`src/rtl/timing_calc_arbiter_if.sv`:
```
// Axis request/response bus and calculator handshake around timing_calc_arbiter.
// slave is the arbiter's view; master is the axis controllers plus the calculator.
interface timing_calc_arbiter_if #(
  parameter int N_AXES = 4
);
  logic [N_AXES-1:0]    req;
  logic [N_AXES*32-1:0] req_speed;
  logic [N_AXES*32-1:0] req_acceleration;
  logic [N_AXES*32-1:0] req_jerk;
  logic [N_AXES-1:0]    grant;
  logic                 busy;
  logic                 done;
  logic [2:0]           done_axis;
  logic                 error;
  logic [0:4][31:0]     params;
  logic                 calc_start;
  logic [31:0]          calc_speed;
  logic [31:0]          calc_acceleration;
  logic [31:0]          calc_jerk;
  logic                 calc_finish;
  logic [0:4][31:0]     calc_params;

  modport master (
    output req, req_speed, req_acceleration, req_jerk, calc_finish, calc_params,
    input  grant, busy, done, done_axis, error, params,
           calc_start, calc_speed, calc_acceleration, calc_jerk
  );

  modport slave (
    input  req, req_speed, req_acceleration, req_jerk, calc_finish, calc_params,
    output grant, busy, done, done_axis, error, params,
           calc_start, calc_speed, calc_acceleration, calc_jerk
  );
endinterface

```
`src/rtl/timing_calc_arbiter.sv`:
```
// Round-robin share of one speed_to_timing calculator between N_AXES axis controllers.
// state | meaning
// IDLE  | arbitrate pending requests, latch winner's operands
// WAIT  | hold calc_start until finish, operand reject or timeout
// RESP  | one-cycle done with result, then release grant
module timing_calc_arbiter #(
  parameter int N_AXES       = 4,
  parameter int CALC_TIMEOUT = 64
) (
  input logic                  clk_i,
  input logic                  reset_i,
  timing_calc_arbiter_if.slave bus
);
  localparam int IW = $clog2(N_AXES);
  localparam int TW = $clog2(CALC_TIMEOUT + 1);

  typedef enum logic [1:0] {ST_IDLE, ST_WAIT, ST_RESP} state_t;

  state_t            state_q;
  logic [N_AXES-1:0] grant_q;
  logic [N_AXES-1:0] mask_q;
  logic [IW-1:0]     ptr_q;
  logic [IW-1:0]     win_q;
  logic [TW-1:0]     tmr_q;
  logic              done_q;
  logic              error_q;
  logic [2:0]        done_axis_q;
  logic [0:4][31:0]  params_q;
  logic              calc_start_q;
  logic [31:0]       calc_speed_q;
  logic [31:0]       calc_acc_q;
  logic [31:0]       calc_jerk_q;

  logic              found_d;
  logic [IW-1:0]     win_d;
  logic [IW-1:0]     ptr_d;
  logic [IW:0]       idx;
  logic [N_AXES-1:0] req_eff;
  logic [31:0]       speed_d;
  logic [31:0]       acc_d;
  logic [31:0]       jerk_d;

  always_comb begin
    req_eff = bus.req & ~mask_q;
    found_d = 1'b0;
    win_d   = '0;
    idx     = '0;
    for (int i = 0; i < N_AXES; i++) begin
      idx = {1'b0, ptr_q} + (IW+1)'(i);
      if (idx >= (IW+1)'(N_AXES)) idx = idx - (IW+1)'(N_AXES);
      if (!found_d && req_eff[idx[IW-1:0]]) begin
        found_d = 1'b1;
        win_d   = idx[IW-1:0];
      end
    end
    ptr_d   = (win_d == IW'(N_AXES - 1)) ? '0 : win_d + 1'b1;
    speed_d = '0;
    acc_d   = '0;
    jerk_d  = '0;
    for (int i = 0; i < N_AXES; i++) begin
      if (win_d == IW'(i)) begin
        speed_d = bus.req_speed[32*i +: 32];
        acc_d   = bus.req_acceleration[32*i +: 32];
        jerk_d  = bus.req_jerk[32*i +: 32];
      end
    end
  end

  always_ff @(posedge clk_i) begin
    if (reset_i) begin
      state_q      <= ST_IDLE;
      grant_q      <= '0;
      mask_q       <= '0;
      ptr_q        <= '0;
      win_q        <= '0;
      tmr_q        <= '0;
      done_q       <= 1'b0;
      error_q      <= 1'b0;
      done_axis_q  <= '0;
      params_q     <= '0;
      calc_start_q <= 1'b0;
      calc_speed_q <= '0;
      calc_acc_q   <= '0;
      calc_jerk_q  <= '0;
    end else begin
      done_q <= 1'b0;
      case (state_q)
        ST_IDLE: begin
          mask_q <= '0;
          if (found_d) begin
            win_q          <= win_d;
            grant_q        <= '0;
            grant_q[win_d] <= 1'b1;
            ptr_q          <= ptr_d;
            calc_speed_q   <= speed_d;
            calc_acc_q     <= acc_d;
            calc_jerk_q    <= jerk_d;
            // a zero operand would divide by zero in the calculator, so never start it
            calc_start_q   <= (speed_d != '0) && (acc_d != '0) && (jerk_d != '0);
            tmr_q          <= TW'(CALC_TIMEOUT);
            state_q        <= ST_WAIT;
          end
        end
        ST_WAIT: begin
          if (!calc_start_q) begin
            error_q     <= 1'b1;
            params_q    <= '0;
            done_q      <= 1'b1;
            done_axis_q <= 3'(win_q);
            state_q     <= ST_RESP;
          end else if (bus.calc_finish) begin
            params_q     <= bus.calc_params;
            error_q      <= 1'b0;
            calc_start_q <= 1'b0;
            done_q       <= 1'b1;
            done_axis_q  <= 3'(win_q);
            state_q      <= ST_RESP;
          end else if (tmr_q == '0) begin
            params_q     <= '0;
            error_q      <= 1'b1;
            calc_start_q <= 1'b0;
            done_q       <= 1'b1;
            done_axis_q  <= 3'(win_q);
            state_q      <= ST_RESP;
          end else begin
            tmr_q <= tmr_q - 1'b1;
          end
        end
        ST_RESP: begin
          mask_q  <= grant_q;
          grant_q <= '0;
          state_q <= ST_IDLE;
        end
        default: state_q <= ST_IDLE;
      endcase
    end
  end

  assign bus.grant             = grant_q;
  assign bus.busy              = (state_q != ST_IDLE);
  assign bus.done              = done_q;
  assign bus.done_axis         = done_axis_q;
  assign bus.error             = error_q;
  assign bus.params            = params_q;
  assign bus.calc_start        = calc_start_q;
  assign bus.calc_speed        = calc_speed_q;
  assign bus.calc_acceleration = calc_acc_q;
  assign bus.calc_jerk         = calc_jerk_q;
endmodule

```
`src/flat_wrapper.sv`:
```
// flat-port wrapper written by rule: the top's interface ports become plain ports
module timing_calc_arbiter_flat 
#(
  parameter int N_AXES       = 4,
  parameter int CALC_TIMEOUT = 64
)
  (clk_i, reset_i, bus_req, bus_req_speed, bus_req_acceleration, bus_req_jerk, bus_calc_finish, bus_calc_params, bus_grant, bus_busy, bus_done, bus_done_axis, bus_error, bus_params, bus_calc_start, bus_calc_speed, bus_calc_acceleration, bus_calc_jerk);
  timing_calc_arbiter_if #(.N_AXES(N_AXES)) bus_i ();
  input logic clk_i;
  input logic reset_i;
  input wire logic [$bits(bus_i.req)-1:0] bus_req;
  input wire logic [$bits(bus_i.req_speed)-1:0] bus_req_speed;
  input wire logic [$bits(bus_i.req_acceleration)-1:0] bus_req_acceleration;
  input wire logic [$bits(bus_i.req_jerk)-1:0] bus_req_jerk;
  input wire logic [$bits(bus_i.calc_finish)-1:0] bus_calc_finish;
  input wire logic [$bits(bus_i.calc_params)-1:0] bus_calc_params;
  output wire logic [$bits(bus_i.grant)-1:0] bus_grant;
  output wire logic [$bits(bus_i.busy)-1:0] bus_busy;
  output wire logic [$bits(bus_i.done)-1:0] bus_done;
  output wire logic [$bits(bus_i.done_axis)-1:0] bus_done_axis;
  output wire logic [$bits(bus_i.error)-1:0] bus_error;
  output wire logic [$bits(bus_i.params)-1:0] bus_params;
  output wire logic [$bits(bus_i.calc_start)-1:0] bus_calc_start;
  output wire logic [$bits(bus_i.calc_speed)-1:0] bus_calc_speed;
  output wire logic [$bits(bus_i.calc_acceleration)-1:0] bus_calc_acceleration;
  output wire logic [$bits(bus_i.calc_jerk)-1:0] bus_calc_jerk;
  assign bus_i.req = bus_req;
  assign bus_i.req_speed = bus_req_speed;
  assign bus_i.req_acceleration = bus_req_acceleration;
  assign bus_i.req_jerk = bus_req_jerk;
  assign bus_i.calc_finish = bus_calc_finish;
  assign bus_i.calc_params = bus_calc_params;
  assign bus_grant = bus_i.grant;
  assign bus_busy = bus_i.busy;
  assign bus_done = bus_i.done;
  assign bus_done_axis = bus_i.done_axis;
  assign bus_error = bus_i.error;
  assign bus_params = bus_i.params;
  assign bus_calc_start = bus_i.calc_start;
  assign bus_calc_speed = bus_i.calc_speed;
  assign bus_calc_acceleration = bus_i.calc_acceleration;
  assign bus_calc_jerk = bus_i.calc_jerk;
  timing_calc_arbiter #(.N_AXES(N_AXES), .CALC_TIMEOUT(CALC_TIMEOUT)) u_core (.clk_i(clk_i), .reset_i(reset_i), .bus(bus_i));
endmodule
```
`config.mk`:
```
export PLATFORM = ihp-sg13g2
export DESIGN_NAME = timing_calc_arbiter_flat
export DESIGN_NICKNAME = d
export VERILOG_FILES = /design/src/rtl/timing_calc_arbiter_if.sv /design/src/rtl/timing_calc_arbiter.sv /design/src/flat_wrapper.sv
export SDC_FILE = /design/constraint.sdc
export NUM_CORES = 1
export LEC_CHECK = 0
export BUFFER_PORTS_ARGS = -buffer_cell sg13g2_buf_1
export CORE_MARGIN = 18
export CORE_UTILIZATION = 43
export DETAILED_ROUTE_END_ITERATION = 10
export PLACE_DENSITY_LB_ADDON = 0.1
export SLEW_MARGIN = 30
export SYNTH_ARGS = -nofsm -noshare
export SYNTH_HDL_FRONTEND = slang
export SYNTH_SLANG_ARGS = --single-unit
```
`constraint.sdc`:
```
create_clock -name clk_i -period 1.6 [get_ports clk_i]
set_input_delay 0.16 -clock clk_i [delete_from_list [all_inputs] [get_ports clk_i]]
set_output_delay 0.16 -clock clk_i [all_outputs]
set_load 0.05 [all_outputs]
```
Word-level counts from Yosys, hierarchy flattened

Cells that the tools add are included.

Input port bits: 551
Output and inout bits: 267
Bits in registers: 283
Word-level logic and storage cells: 141

Bitwise operators: 3
Equality and inequality tests: 11
Add/subtract/negate cells: 9
$lt $le $gt $ge: 10
Reductions and logical operators: 25
Mux-type cells: 65

Operator list:

| operator                                                               | count |
|---|---|
| 160-bit two-way mux                                                    | 3 |
| 32-bit two-way mux                                                     | 12 |
| 32-bit nonzero test                                                    | 3 |
| 7-bit two-way mux                                                      | 4 |
| 2-bit two-way mux                                                      | 13 |
| 1-bit two-way mux                                                      | 19 |
| 4-bit one-hot mux with 2 select lines                                  | 2 |
| 2-bit by 3-bit < comparator with 1-bit output (second input constant)  | 5 |
| 7-bit one-hot mux with 2 select lines                                  | 1 |
| 2-bit AND reduction                                                    | 5 |
| 3-bit >= comparator (second input constant)                            | 3 |
| 3-bit two-way mux                                                      | 3 |
| 1-bit binary-select mux with 2-bit select                              | 4 |
| 2-bit by 1-bit subtractor with 2-bit output (second input constant)    | 4 |
| 7-bit logical NOT                                                      | 1 |
| 7-bit by 1-bit subtractor with 7-bit output (second input constant)    | 1 |
| 2-bit by 2-bit adder with 3-bit output (second input constant)         | 2 |
| 2-bit equality test (second input constant)                            | 3 |
| 1-bit logical AND                                                      | 6 |
| 2-bit nonzero test                                                     | 3 |
| 5-bit AND reduction                                                    | 1 |
| 4-bit bitwise AND                                                      | 1 |
| 2-bit by 1-bit equality test with 1-bit output (second input constant) | 2 |
| 2-bit logical NOT                                                      | 2 |
| 16 further kinds                                                       | 20 |

Longest topological paths before layout

Gate-level depths: netlist of run 1.

Depth in word-level cells: 24
Gate-level depth with buffers: 11
Mapped depth without buffers: 9

Worst setup path before layout of run 1

Ideal clock, no wire load.

Path kind: input to register
Start point: in bus_req[0]
End point: reg u_core.calc_start_q, in the netlist u_core.bus.calc_start
Path buffers: 2
Arrival: 1.519 ns
Required time: 1.466 ns
Setup slack: -0.053 ns
Library setup time: 0.134 ns
Cell stages on the path: 11
Cells stage by stage: nor2b_1 -> a221oi_1 -> o21ai_1 -> buf_8 -> buf_16 -> mux4_1 -> nor4_2 -> nand4_1 -> or2_1 -> o21ai_1 -> a221oi_1

Cells in the longest elaborated chain, start to end: 23
Elaborated cells on any way between the ends: 48
Those cells by class: eq/ne (4); mux (30); bitwise (1); reduce/logical (13)

Ends and longest elaborated chain:

| element                                   | RTL line                  | RTL |
|---|---|---|
| from (decl)                               | flat_wrapper.sv:11        | `input wire logic [$bits(bus_i.req)-1:0] bus_req;` |
| 4-bit bitwise AND (*)                     | timing_calc_arbiter.sv:44 | `req_eff = bus.req & ~mask_q;` |
| 1-bit binary-select mux with 2-bit select | timing_calc_arbiter.sv:51 | `if (!found_d && req_eff[idx[IW-1:0]]) begin` |
| 1-bit two-way mux (not written as such)   | timing_calc_arbiter.sv:51 |  |
| 1-bit two-way mux                         | timing_calc_arbiter.sv:51 |  |
| 1-bit logical NOT                         | timing_calc_arbiter.sv:51 |  |
| 1-bit logical AND                         | timing_calc_arbiter.sv:51 |  |
| 1-bit two-way mux                         | timing_calc_arbiter.sv:51 |  |
| 1-bit logical NOT                         | timing_calc_arbiter.sv:51 |  |
| [3 not listed]                            | -                         |  |
| 1-bit logical AND                         | timing_calc_arbiter.sv:51 |  |
| 2-bit two-way mux                         | timing_calc_arbiter.sv:51 |  |
| 2-bit logical NOT                         | timing_calc_arbiter.sv:61 | `if (win_d == IW'(i)) begin` |
| 32-bit two-way mux (4 in series)          | timing_calc_arbiter.sv:61 |  |
| 32-bit nonzero test                       | timing_calc_arbiter.sv:99 | `calc_start_q <= (speed_d != '0) && (acc_d != '0) && (jerk_d != '0);` |
| 1-bit logical AND (2 in series)           | timing_calc_arbiter.sv:99 |  |
| 1-bit two-way mux                         | timing_calc_arbiter.sv:90 | `if (found_d) begin` |
| 1-bit one-hot mux with 2 select lines     | timing_calc_arbiter.sv:87 | `case (state_q)` |
| to (signal assigned)                      | timing_calc_arbiter.sv:99 |  |
| to (decl)                                 | timing_calc_arbiter.sv:29 | `logic calc_start_q;` |

Mark *: on every way between the ends. The rest lies on a longest branch, timed or not. The select of a mux whose other input is x is not followed.
A chain may end at the register's enable or synchronous reset.

Worst setup path in the final report of run 1

Start point: reg u_core.mask_q[0]
End point: reg u_core.calc_start_q, in the netlist u_core.bus.calc_start

Cells in the longest elaborated chain, start to end: 24
Elaborated cells on any way between the ends: 49
Those cells by class: eq/ne (4); mux (30); bitwise (2); reduce/logical (13)

Ends and longest elaborated chain:

| element                                   | RTL line                   | RTL |
|---|---|---|
| from (decl)                               | timing_calc_arbiter.sv:21  | `logic [N_AXES-1:0] mask_q;` |
| from (signal assigned)                    | timing_calc_arbiter.sv:130 | `mask_q <= grant_q;` |
| 4-bit inverter (*)                        | timing_calc_arbiter.sv:44  |  |
| 4-bit bitwise AND (*)                     | timing_calc_arbiter.sv:44  |  |
| 1-bit binary-select mux with 2-bit select | timing_calc_arbiter.sv:51  |  |
| 1-bit two-way mux (not written as such)   | timing_calc_arbiter.sv:51  |  |
| 1-bit two-way mux                         | timing_calc_arbiter.sv:51  |  |
| 1-bit logical NOT                         | timing_calc_arbiter.sv:51  |  |
| 1-bit logical AND                         | timing_calc_arbiter.sv:51  |  |
| 1-bit two-way mux                         | timing_calc_arbiter.sv:51  |  |
| [4 not listed]                            | -                          |  |
| 1-bit logical AND                         | timing_calc_arbiter.sv:51  |  |
| 2-bit two-way mux                         | timing_calc_arbiter.sv:51  |  |
| 2-bit logical NOT                         | timing_calc_arbiter.sv:61  |  |
| 32-bit two-way mux (4 in series)          | timing_calc_arbiter.sv:61  |  |
| 32-bit nonzero test                       | timing_calc_arbiter.sv:99  |  |
| 1-bit logical AND (2 in series)           | timing_calc_arbiter.sv:99  |  |
| 1-bit two-way mux                         | timing_calc_arbiter.sv:90  |  |
| 1-bit one-hot mux with 2 select lines     | timing_calc_arbiter.sv:87  |  |

Marked as above.

==> metrics.log, run 1 <==
INFO  metric run_status = finished with violations
INFO  metric violations = setup timing
INFO  metric min_period_over_period = 126%
INFO  metric synth_area = 25,400 sq um
INFO  metric ctsHtreeMaxLevel = 3
INFO  metric clk-insertion-delay-late = 0.31 ns
INFO  metric cts.clk_slew.worst_paths = 0.03 ns
INFO  metric post_synth_most_frequent_cells = 282 x sg13g2_dfrbpq_1, 194 x sg13g2_nand2_1, 184 x sg13g2_nor2_1
INFO  metric slew-limit-headroom = 87.8%
INFO  metric final.setup.worst_slack = -0.420 ns
INFO  metric worst_clock_skew = 0.0140 ns
INFO  metric place_hpwl = 73.8 mm
INFO  metric grtUsagemetal3 = 23.1%
INFO  metric worst_ep_arrival_time = 2.19 ns
INFO  metric worstSetupPathDepth = 13
INFO  metric globalplace.congestion = 0.673
INFO  metric post-synth-top-area-cell = sg13g2_dfrbpq_1
INFO  metric worstSetupPathType = reg -> reg
INFO  metric netlist.area_leader.share = 54.4%
INFO  metric cp_endpoint = u_core.bus.calc_start$_SDFFE_PP0P_
INFO  metric drt-pass1-iter-count = 5
INFO  metric global_route.usage.total = 13.7%
INFO  metric cp-startpoint = u_core.mask_q[0]$_SDFFE_PP0P_
INFO  metric yosys.cell_count.top_type = sg13g2_dfrbpq_1
INFO  metric cap_viol_max_count = 0
INFO  metric ctsLongestPathBuffers = 3
INFO  metric grtUsagemetal2 = 32.3%
INFO  metric finalSetupViolCount = 5
INFO  metric placement.setup.worst_slack = -0.812 ns
INFO  metric critical-path-top-delay-family = simple AND/OR/NAND/NOR gates
INFO  metric crit_path_max_incr_delay = 0.27 ns
INFO  metric grt_pass1_vias = 15,400
INFO  metric cts_buffers = 45
INFO  metric clk_root_buffer_cell = sg13g2_buf_8
INFO  metric ys_warn_count = 1
INFO  metric r2r.worst_path.cells = 13
INFO  metric pin_count = 818
INFO  metric max_slew.worst_pin.slew = 0.306 ns
INFO  metric synth_compound_area_share = 11.2%
INFO  metric post_synth_num_cell_types = 31
INFO  metric area_fraction_in_and_or_nand_and_nor_cells_after_synthesis = 14.2%
INFO  metric number_of_tap_cells_inserted = 0
INFO  metric worst_setup_ep_type = register
INFO  metric yosys-mux-area-fraction = 14.5%
INFO  metric fmax = 0.495 GHz
INFO  metric global_route.peak_usage_layer = Metal2
INFO  metric worst_setup_path_start_kind = register
INFO  metric vias_per_cell = 5.49
INFO  metric worst_r2r_endpoint = u_core.bus.calc_start$_SDFFE_PP0P_
INFO  metric tritoncts_num_sinks = 282
INFO  metric die_h = 279 microns
INFO  metric layout-area-overhead-vs-synth = 51.2%
INFO  metric r2r_slack = -0.42 ns
INFO  metric power_total = 22.9 mW
INFO  metric synth_xor_area_share = 0.343%
INFO  metric post-route-drc-count = 0
INFO  metric core-area = 58,600 sq um
INFO  metric die-area = 77,900 sq um
INFO  metric rsz0062_at_grt = true
INFO  metric postSynthAreaPerCell = 20.5 sq um
INFO  metric synth_flop_cell = sg13g2_dfrbpq_1
INFO  metric synth_top_cells_by_area = sg13g2_dfrbpq_1 54%, sg13g2_mux4_1 14%, sg13g2_a22oi_1 7.2%
INFO  metric irDropWorstVdd = 13.6 mV
INFO  metric cp_cell_sequence = nor2b_2, a221oi_1, o21ai_1, buf_8, buf_16, buf_8, buf_16, mux4_1, nor4_2, nand4_1, buf_2, nor4_2, a221oi_1
INFO  metric first_pass_grt_wire_length = 121 mm
INFO  metric netlist_instances = 1,236
INFO  metric globalRoutemetal4Util = 0.444%
INFO  metric antenna_left = 0
INFO  metric hold_class = in -> reg
INFO  metric drt_iter0_drc = 916
INFO  metric fin_nets = 3,170
INFO  metric main_combinational_cell_family_by_area_after_synthesis = multiplexers
INFO  metric cellLeakagePower = 1520 nW
INFO  metric layout_min_cycle_time = 2.02 ns
INFO  metric slew_viol_final = 0
INFO  metric crit_required = 1.77 ns
INFO  metric hold_violations = 0
INFO  metric placement_rows = 64
INFO  metric diodes = 0
INFO  metric grt_max_degree = 9
INFO  metric cts_tree = done
INFO  metric design_area = 38,400 sq um
INFO  metric initial_core_util = 43.3%
INFO  metric layout.filler_cells = 2,913
INFO  metric fp.dieW = 279 microns
INFO  metric placedInstanceArea = 35,200 sq um
INFO  metric cp_slowest_cell = sg13g2_mux4_1
INFO  metric drt-wirelength-per-cell = 32.6 microns
INFO  metric crit-reg2reg-launch = u_core.mask_q[0]$_SDFFE_PP0P_
INFO  metric globalRouteOverflowTotal = 0
INFO  metric cp_max_fo = 8
INFO  metric pins_over_their_fanout_limit = 0
INFO  metric drive_above_1_share = 9.57%
INFO  metric power-per-cell-area = 597 nW/um^2
INFO  metric portBuffers = 816
INFO  metric antenna_found_initial = 0
INFO  metric synth-seq-area-share = 54.4%
INFO  metric synth.ff_latch_count = 282
INFO  metric route.vias.total = 14,400
INFO  metric postRouteWirelength = 85.5 mm
INFO  metric path_buf_inv = 5
[report_power, final]
group / internal [mW] / total, mW / switching, mW
clock: 4.12 / 6.24 / 2.12
sequential: 10.4 / 10.6 / 0.239
combinational: 2.79 / 6.10 / 3.31
total: 17.3 / 22.9 / 5.66
[through the flow]
step | TNS [ns] | std cells | hold slack, ns | utilization, %
after floorplan | -0.0213 | 1517 | 0.284 | -
after global placement | -3.15 | 2542 | 0.283 | 59.9
after detailed placement | -7.46 | 2546 | 0.290 | 60.0
after CTS | -0.546 | 2623 | 0.00713 | 64.9
after global routing | -1.85 | 2622 | 0.00699 | 65.5
final | -0.572 | 2622 | 0.0483 | 65.5
[worst min-delay path by stage]
stage | from | end | cells after the start
after floorplan | u_core.win_q[1]$_SDFFE_PP0P_ | u_core.win_q[1]$_SDFFE_PP0P_ | 2
after global placement | u_core.bus.calc_jerk[18]$_SDFFE_PP0P_ | u_core.bus.calc_jerk[18]$_SDFFE_PP0P_ | 2
after detailed placement | u_core.bus.calc_jerk[19]$_SDFFE_PP0P_ | u_core.bus.calc_jerk[19]$_SDFFE_PP0P_ | 2
after CTS | bus_calc_params[139] | u_core.bus.params[139]$_SDFFE_PP0P_ | 3
after global routing | bus_calc_params[53] | u_core.bus.params[53]$_SDFFE_PP0P_ | 3
final | bus_calc_params[139] | u_core.bus.params[139]$_SDFFE_PP0P_ | 3
[state kept, by name (all words and copies together) (netlist names), 4 cells and up]
register	cells
u_core.bus.calc_jerk	32
u_core.bus.params	160
u_core.tmr_q	7
u_core.mask_q	4
u_core.bus.calc_acceleration	32
u_core.bus.grant	4
u_core.bus.calc_speed	32
[cell families (layout without fill, tap and decap cells)]
logic type	Yosys count	after routing
and+or+nand+nor	447	447
other	2	283
AOI/OAI and AO/OA	280	280
xor gates and xnor gates	6	6
buffers and inverters	121	1226
DFF	282	282
muxes	98	98
[layer usage]
layer   vias up  wire length (microns)
Metal4        2                   2730
Metal3      360                  40500
Metal5        -                      1
Metal1     7330                      -
Metal2     6709                  42300
[timing repair]
item | 4_1_cts | 5_1_grt
pin swaps | 17 | 18
setup buffers | 35 | 14
hold buffers | 0 | 0
resized for setup | 67 | 79
setup endpoints to repair | 36 | 62
[tightest hold or removal path: stages]
cell            delay (ns)
sg13g2_buf_1          0.05
sg13g2_a22oi_1        0.07
sg13g2_nor2_1         0.03
[layout by cell type (no fill, tap or decap), types with 8 or more instances in the layout]
master           Yosys  routed
sg13g2_nor2_1      184     184
sg13g2_mux4_1       96      96
sg13g2_buf_4         6      14
sg13g2_a22oi_1     168     168
sg13g2_a21oi_1     102      78
sg13g2_buf_8         6      47
sg13g2_tiehi         1     282
sg13g2_a21oi_2       0      24
sg13g2_buf_2         4      57
sg13g2_nand2_2       0      25
sg13g2_buf_1        94    1049
sg13g2_buf_16        8      56
sg13g2_dfrbpq_1    282     280
sg13g2_nor2b_1      10       8
sg13g2_nor3_1       12      12
sg13g2_nand2_1     194     169
sg13g2_nor4_2       14      20
[cell type report]
| cell class | count | area, sq um | share of cell area [%] |
|---|---|---|---|
| Inverter | 3 | 18.1 | 0.0472 |
| Timing Repair Buffer | 1173 | 9910 | 25.8 |
| Multi-Input combinational cell | 831 | 10500 | 27.4 |
| Clock buffer | 50 | 2070 | 5.39 |
| Tie cell | 283 | 2050 | 5.35 |
| Sequential cell | 282 | 13800 | 36.0 |
Note: power is estimated with default switching activity, not from simulation.
==> inputs of run 2 (changes only) <==
- CORE_AREA: default -> 18 18 263 266
- CORE_MARGIN: 18 -> default
- CORE_UTILIZATION: 43 -> default
- DIE_AREA: default -> 0 0 281 284
- clock period: 1.6 -> 2.5 ns (I/O delays scaled with it)
==> run 2 against run 1 <==
  * The flow now finishes without violations
  * Largest power group unchanged
  * Critical path depth decreased by 1
  * Sequential share of layout area up 2.7 points
  * Worst hold slack better by 0.083 ns
  * Power down 39%
  * Highest routed layer unchanged
  * Setup slack better by 0.71 ns
  * Final cell count shrank 6.3%
  * Sequential cell count unchanged
  * First-iteration DRC count down 15%
  * Combinational power down 48%
  * Utilization down 5.9 points
  * Clock-buffer cell count unchanged
==> metrics.log, run 2 (synthesized netlist as in run 1, its figures left out) <==
INFO  metric run_status = finished, final reports clean
INFO  metric worstSetupPathType = reg -> reg
INFO  metric first_pass_grt_wire_length = 118 mm (-2.4%)
INFO  metric grt_pass1_vias = 14,600 (-4.8%)
INFO  metric layout.cells.most_common = sg13g2_buf_1
INFO  metric drt-wirelength-per-cell = 33.4 microns (+2.5%)
INFO  metric final.setup.worst_slack = 0.289 ns (+0.709 ns)
INFO  metric clk_root_buffer_cell = sg13g2_buf_8
INFO  metric drt-pass1-iter-count = 5 (unchanged)
INFO  metric power_internal = 10.5 mW (-39%)
INFO  metric clk-insertion-delay-late = 0.31 ns (about the same)
INFO  metric worst_clock_skew = 0.00922 ns (-0.00477 ns)
INFO  metric layout-area-overhead-vs-synth = 40.8%
INFO  metric cellLeakagePower = 1710 nW (+13%)
INFO  metric worst_setup_path_start_kind = register
INFO  metric globalplace.congestion = 0.705 (+4.8%)
INFO  metric cp-startpoint = u_core.mask_q[2]$_SDFFE_PP0P_
INFO  metric pin_count = 818 (unchanged)
INFO  metric slew_viol_final = 0 (unchanged)
INFO  metric die-area = 79,800 sq um (+2.5%)
INFO  metric postRouteWirelength = 82.1 mm (-4.0%)
INFO  metric layout_min_cycle_time = 2.21 ns (+0.191 ns)
INFO  metric cts.clk_slew.worst_paths = 0.02 ns (about the same)
INFO  metric irDropWorstVdd = 9.64 mV (-29%)
INFO  metric number_of_tap_cells_inserted = 0 (unchanged)
INFO  metric worst_ep_arrival_time = 2.37 ns (+0.18 ns)
INFO  metric total_switching_power = 3.41 mW (-40%)
INFO  metric whs = 0.132 ns (+0.0832 ns)
INFO  metric cts_tree = done
INFO  metric grt_max_degree = 9 (unchanged)
INFO  metric post-route-drc-count = 0 (unchanged)
INFO  metric hold_violations = 0 (unchanged)
INFO  metric metal2Wirelength = 39.8 mm (-5.8%)
INFO  metric slew-limit-headroom = 87.7% (-0.10 points)
INFO  metric place_hpwl = 72.2 mm (-2.1%)
INFO  metric seq_power_share = 48.6% (+2.4 points)
INFO  metric cap_viol_max_count = 0 (unchanged)
INFO  metric mostFrequentLayoutCells = 976 x sg13g2_buf_1, 282 x sg13g2_dfrbpq_1, 282 x sg13g2_tiehi
INFO  metric fin_nets = 3,004 (-5.2%)
INFO  metric drive_above_1_share = 3.99% (-5.6 points)
INFO  metric initial_core_util = 42.3% (-1.0 points)
INFO  metric post_cts_hold_buffer_count = 0 (unchanged)
INFO  metric power-per-cell-area = 390 nW/um^2 (-35%)
INFO  metric placement.setup.worst_slack = -0.0449 ns (+0.767 ns)
INFO  metric worst_setup_ep_type = register
INFO  metric min_period_over_period = 88.4% (-38 points)
INFO  metric p_clk_share = 28.5% (+1.3 points)
INFO  metric antenna_found_initial = 0 (unchanged)
INFO  metric top_layer_used = Metal5
INFO  metric routed-wl-metal4 = 2.49 mm (-8.8%)
INFO  metric timing.setup.tns = 0 ns (+0.572 ns)
INFO  metric flip_flop_count_of_the_largest_register_after_layout = 160 (unchanged)
INFO  metric finalSetupViolCount = 0 (-5)
INFO  metric routed-wl-metal3 = 39.7 mm (-1.8%)
INFO  metric combPwrFrac = 22.9% (-3.7 points)
INFO  metric antenna_left = 0 (unchanged)
INFO  metric core-area = 60,000 sq um (+2.4%)
INFO  metric drt_iter0_drc = 775 (-15%)
INFO  metric global_route.usage.total = 13.1% (-0.64 points)
INFO  metric hold_class = in -> reg
INFO  metric power_total = 14.0 mW (-39%)
INFO  metric route.vias.total = 13,700 (-5.1%)
INFO  metric vias_per_cell = 5.56 (+1.3%)
INFO  metric max_slew.worst_pin.slew = 0.309 ns (+0.00255 ns)
INFO  metric portBuffers = 816 (unchanged)
INFO  metric die_h = 284 microns (+1.8%)
INFO  metric crit_required = 2.66 ns (+0.89 ns)
INFO  metric switching_fraction_of_total_power = 24.4% (-0.27 points)
INFO  metric fp.dieW = 281 microns (+0.71%)
INFO  metric tritoncts_num_sinks = 282 (unchanged)
INFO  metric hold_start = bus_calc_params[87]
INFO  metric ctsLongestPathBuffers = 3 (unchanged)
INFO  metric rsz0062_at_grt = false
INFO  metric placement_rows = 65 (+1.6%)
INFO  metric cts_buffers = 45 (unchanged)
INFO  metric crit-reg2reg-launch = u_core.mask_q[2]$_SDFFE_PP0P_
INFO  metric layout.filler_cells = 3,165 (+8.7%)
INFO  metric finalCoreUtilization = 59.6% (-5.9 points)
INFO  metric fmax = 0.452 GHz (-8.6%)
INFO  metric ctsHtreeMaxLevel = 3 (unchanged)
INFO  metric globalRouteOverflowTotal = 0 (unchanged)
INFO  metric cp_max_fo = 8 (unchanged)
INFO  metric pins_over_their_fanout_limit = 0 (unchanged)
INFO  metric diodes = 0 (unchanged)
run 2: final cells by class:
cell class                 instances  area (sq um)  share of cell area (%)
clock buffer                      50          2070                    5.79
inverter                           3          16.3                  0.0457
multi-input combinational        831         10200                    28.6
sequential                       282         13800                    38.6
tie                              283          2050                    5.74
timing repair buffer            1007          7560                    21.1
run 2: timing repair:
item                       in CTS  in global routing
setup buffers                   0                  0
setup endpoints to repair       0                  1
gates resized for setup         0                  1
run 2: through the flow:
stage	cells	area, sq um
2_1_floorplan	1517	27400
3_3_place_gp	2406	33700
3_5_place_dp	2406	33700
6_report	2456	35800
4_1_cts	2456	35800
5_1_grt	2456	35800
run 2: power groups by stage:
stage / Sequential, mW / Clock (mW) / Combinational (mW)
global placement: 6.83 / 0 / 3.16
global route: 6.81 / 4.19 / 3.41
floorplan: 7.36 / 0 / 1.74
detailed placement: 6.84 / 0 / 3.18
CTS: 6.79 / 4.03 / 3.18
finish: 6.78 / 3.98 / 3.19
run 2: worst max-delay path: stages, from the launching register on:
cell,delay (ns)
sg13g2_dfrbpq_1,0.18
sg13g2_nor2b_2,0.11
sg13g2_a221oi_1,0.13
sg13g2_o21ai_1,0.18
sg13g2_buf_8,0.14
sg13g2_buf_8,0.10
sg13g2_buf_4,0.15
sg13g2_buf_1,0.14
sg13g2_mux4_1,0.28
sg13g2_nor4_2,0.13
sg13g2_nand4_1,0.15
sg13g2_o21ai_1,0.25
sg13g2_a221oi_1,0.13
run 2: path summary, 6_finish.rpt:
kind / endpoint / slack, ns / depth (start not counted)
setup / recovery: u_core.bus.calc_start$_SDFFE_PP0P_ / 0.29 / 12
hold / removal: u_core.bus.params[87]$_SDFFE_PP0P_ / 0.13 / 3
setup reg to reg: u_core.bus.calc_start$_SDFFE_PP0P_ / 0.29 / 12
hold reg to reg: u_core.bus.calc_speed[29]$_SDFFE_PP0P_ / 0.29 / 2
run 2: routing by layer:
metal   vias up  track usage [%]
Metal2     6389             30.4
Metal1     6989                -
Metal3      281             22.3
Metal4        7            0.575
Metal5        -                0
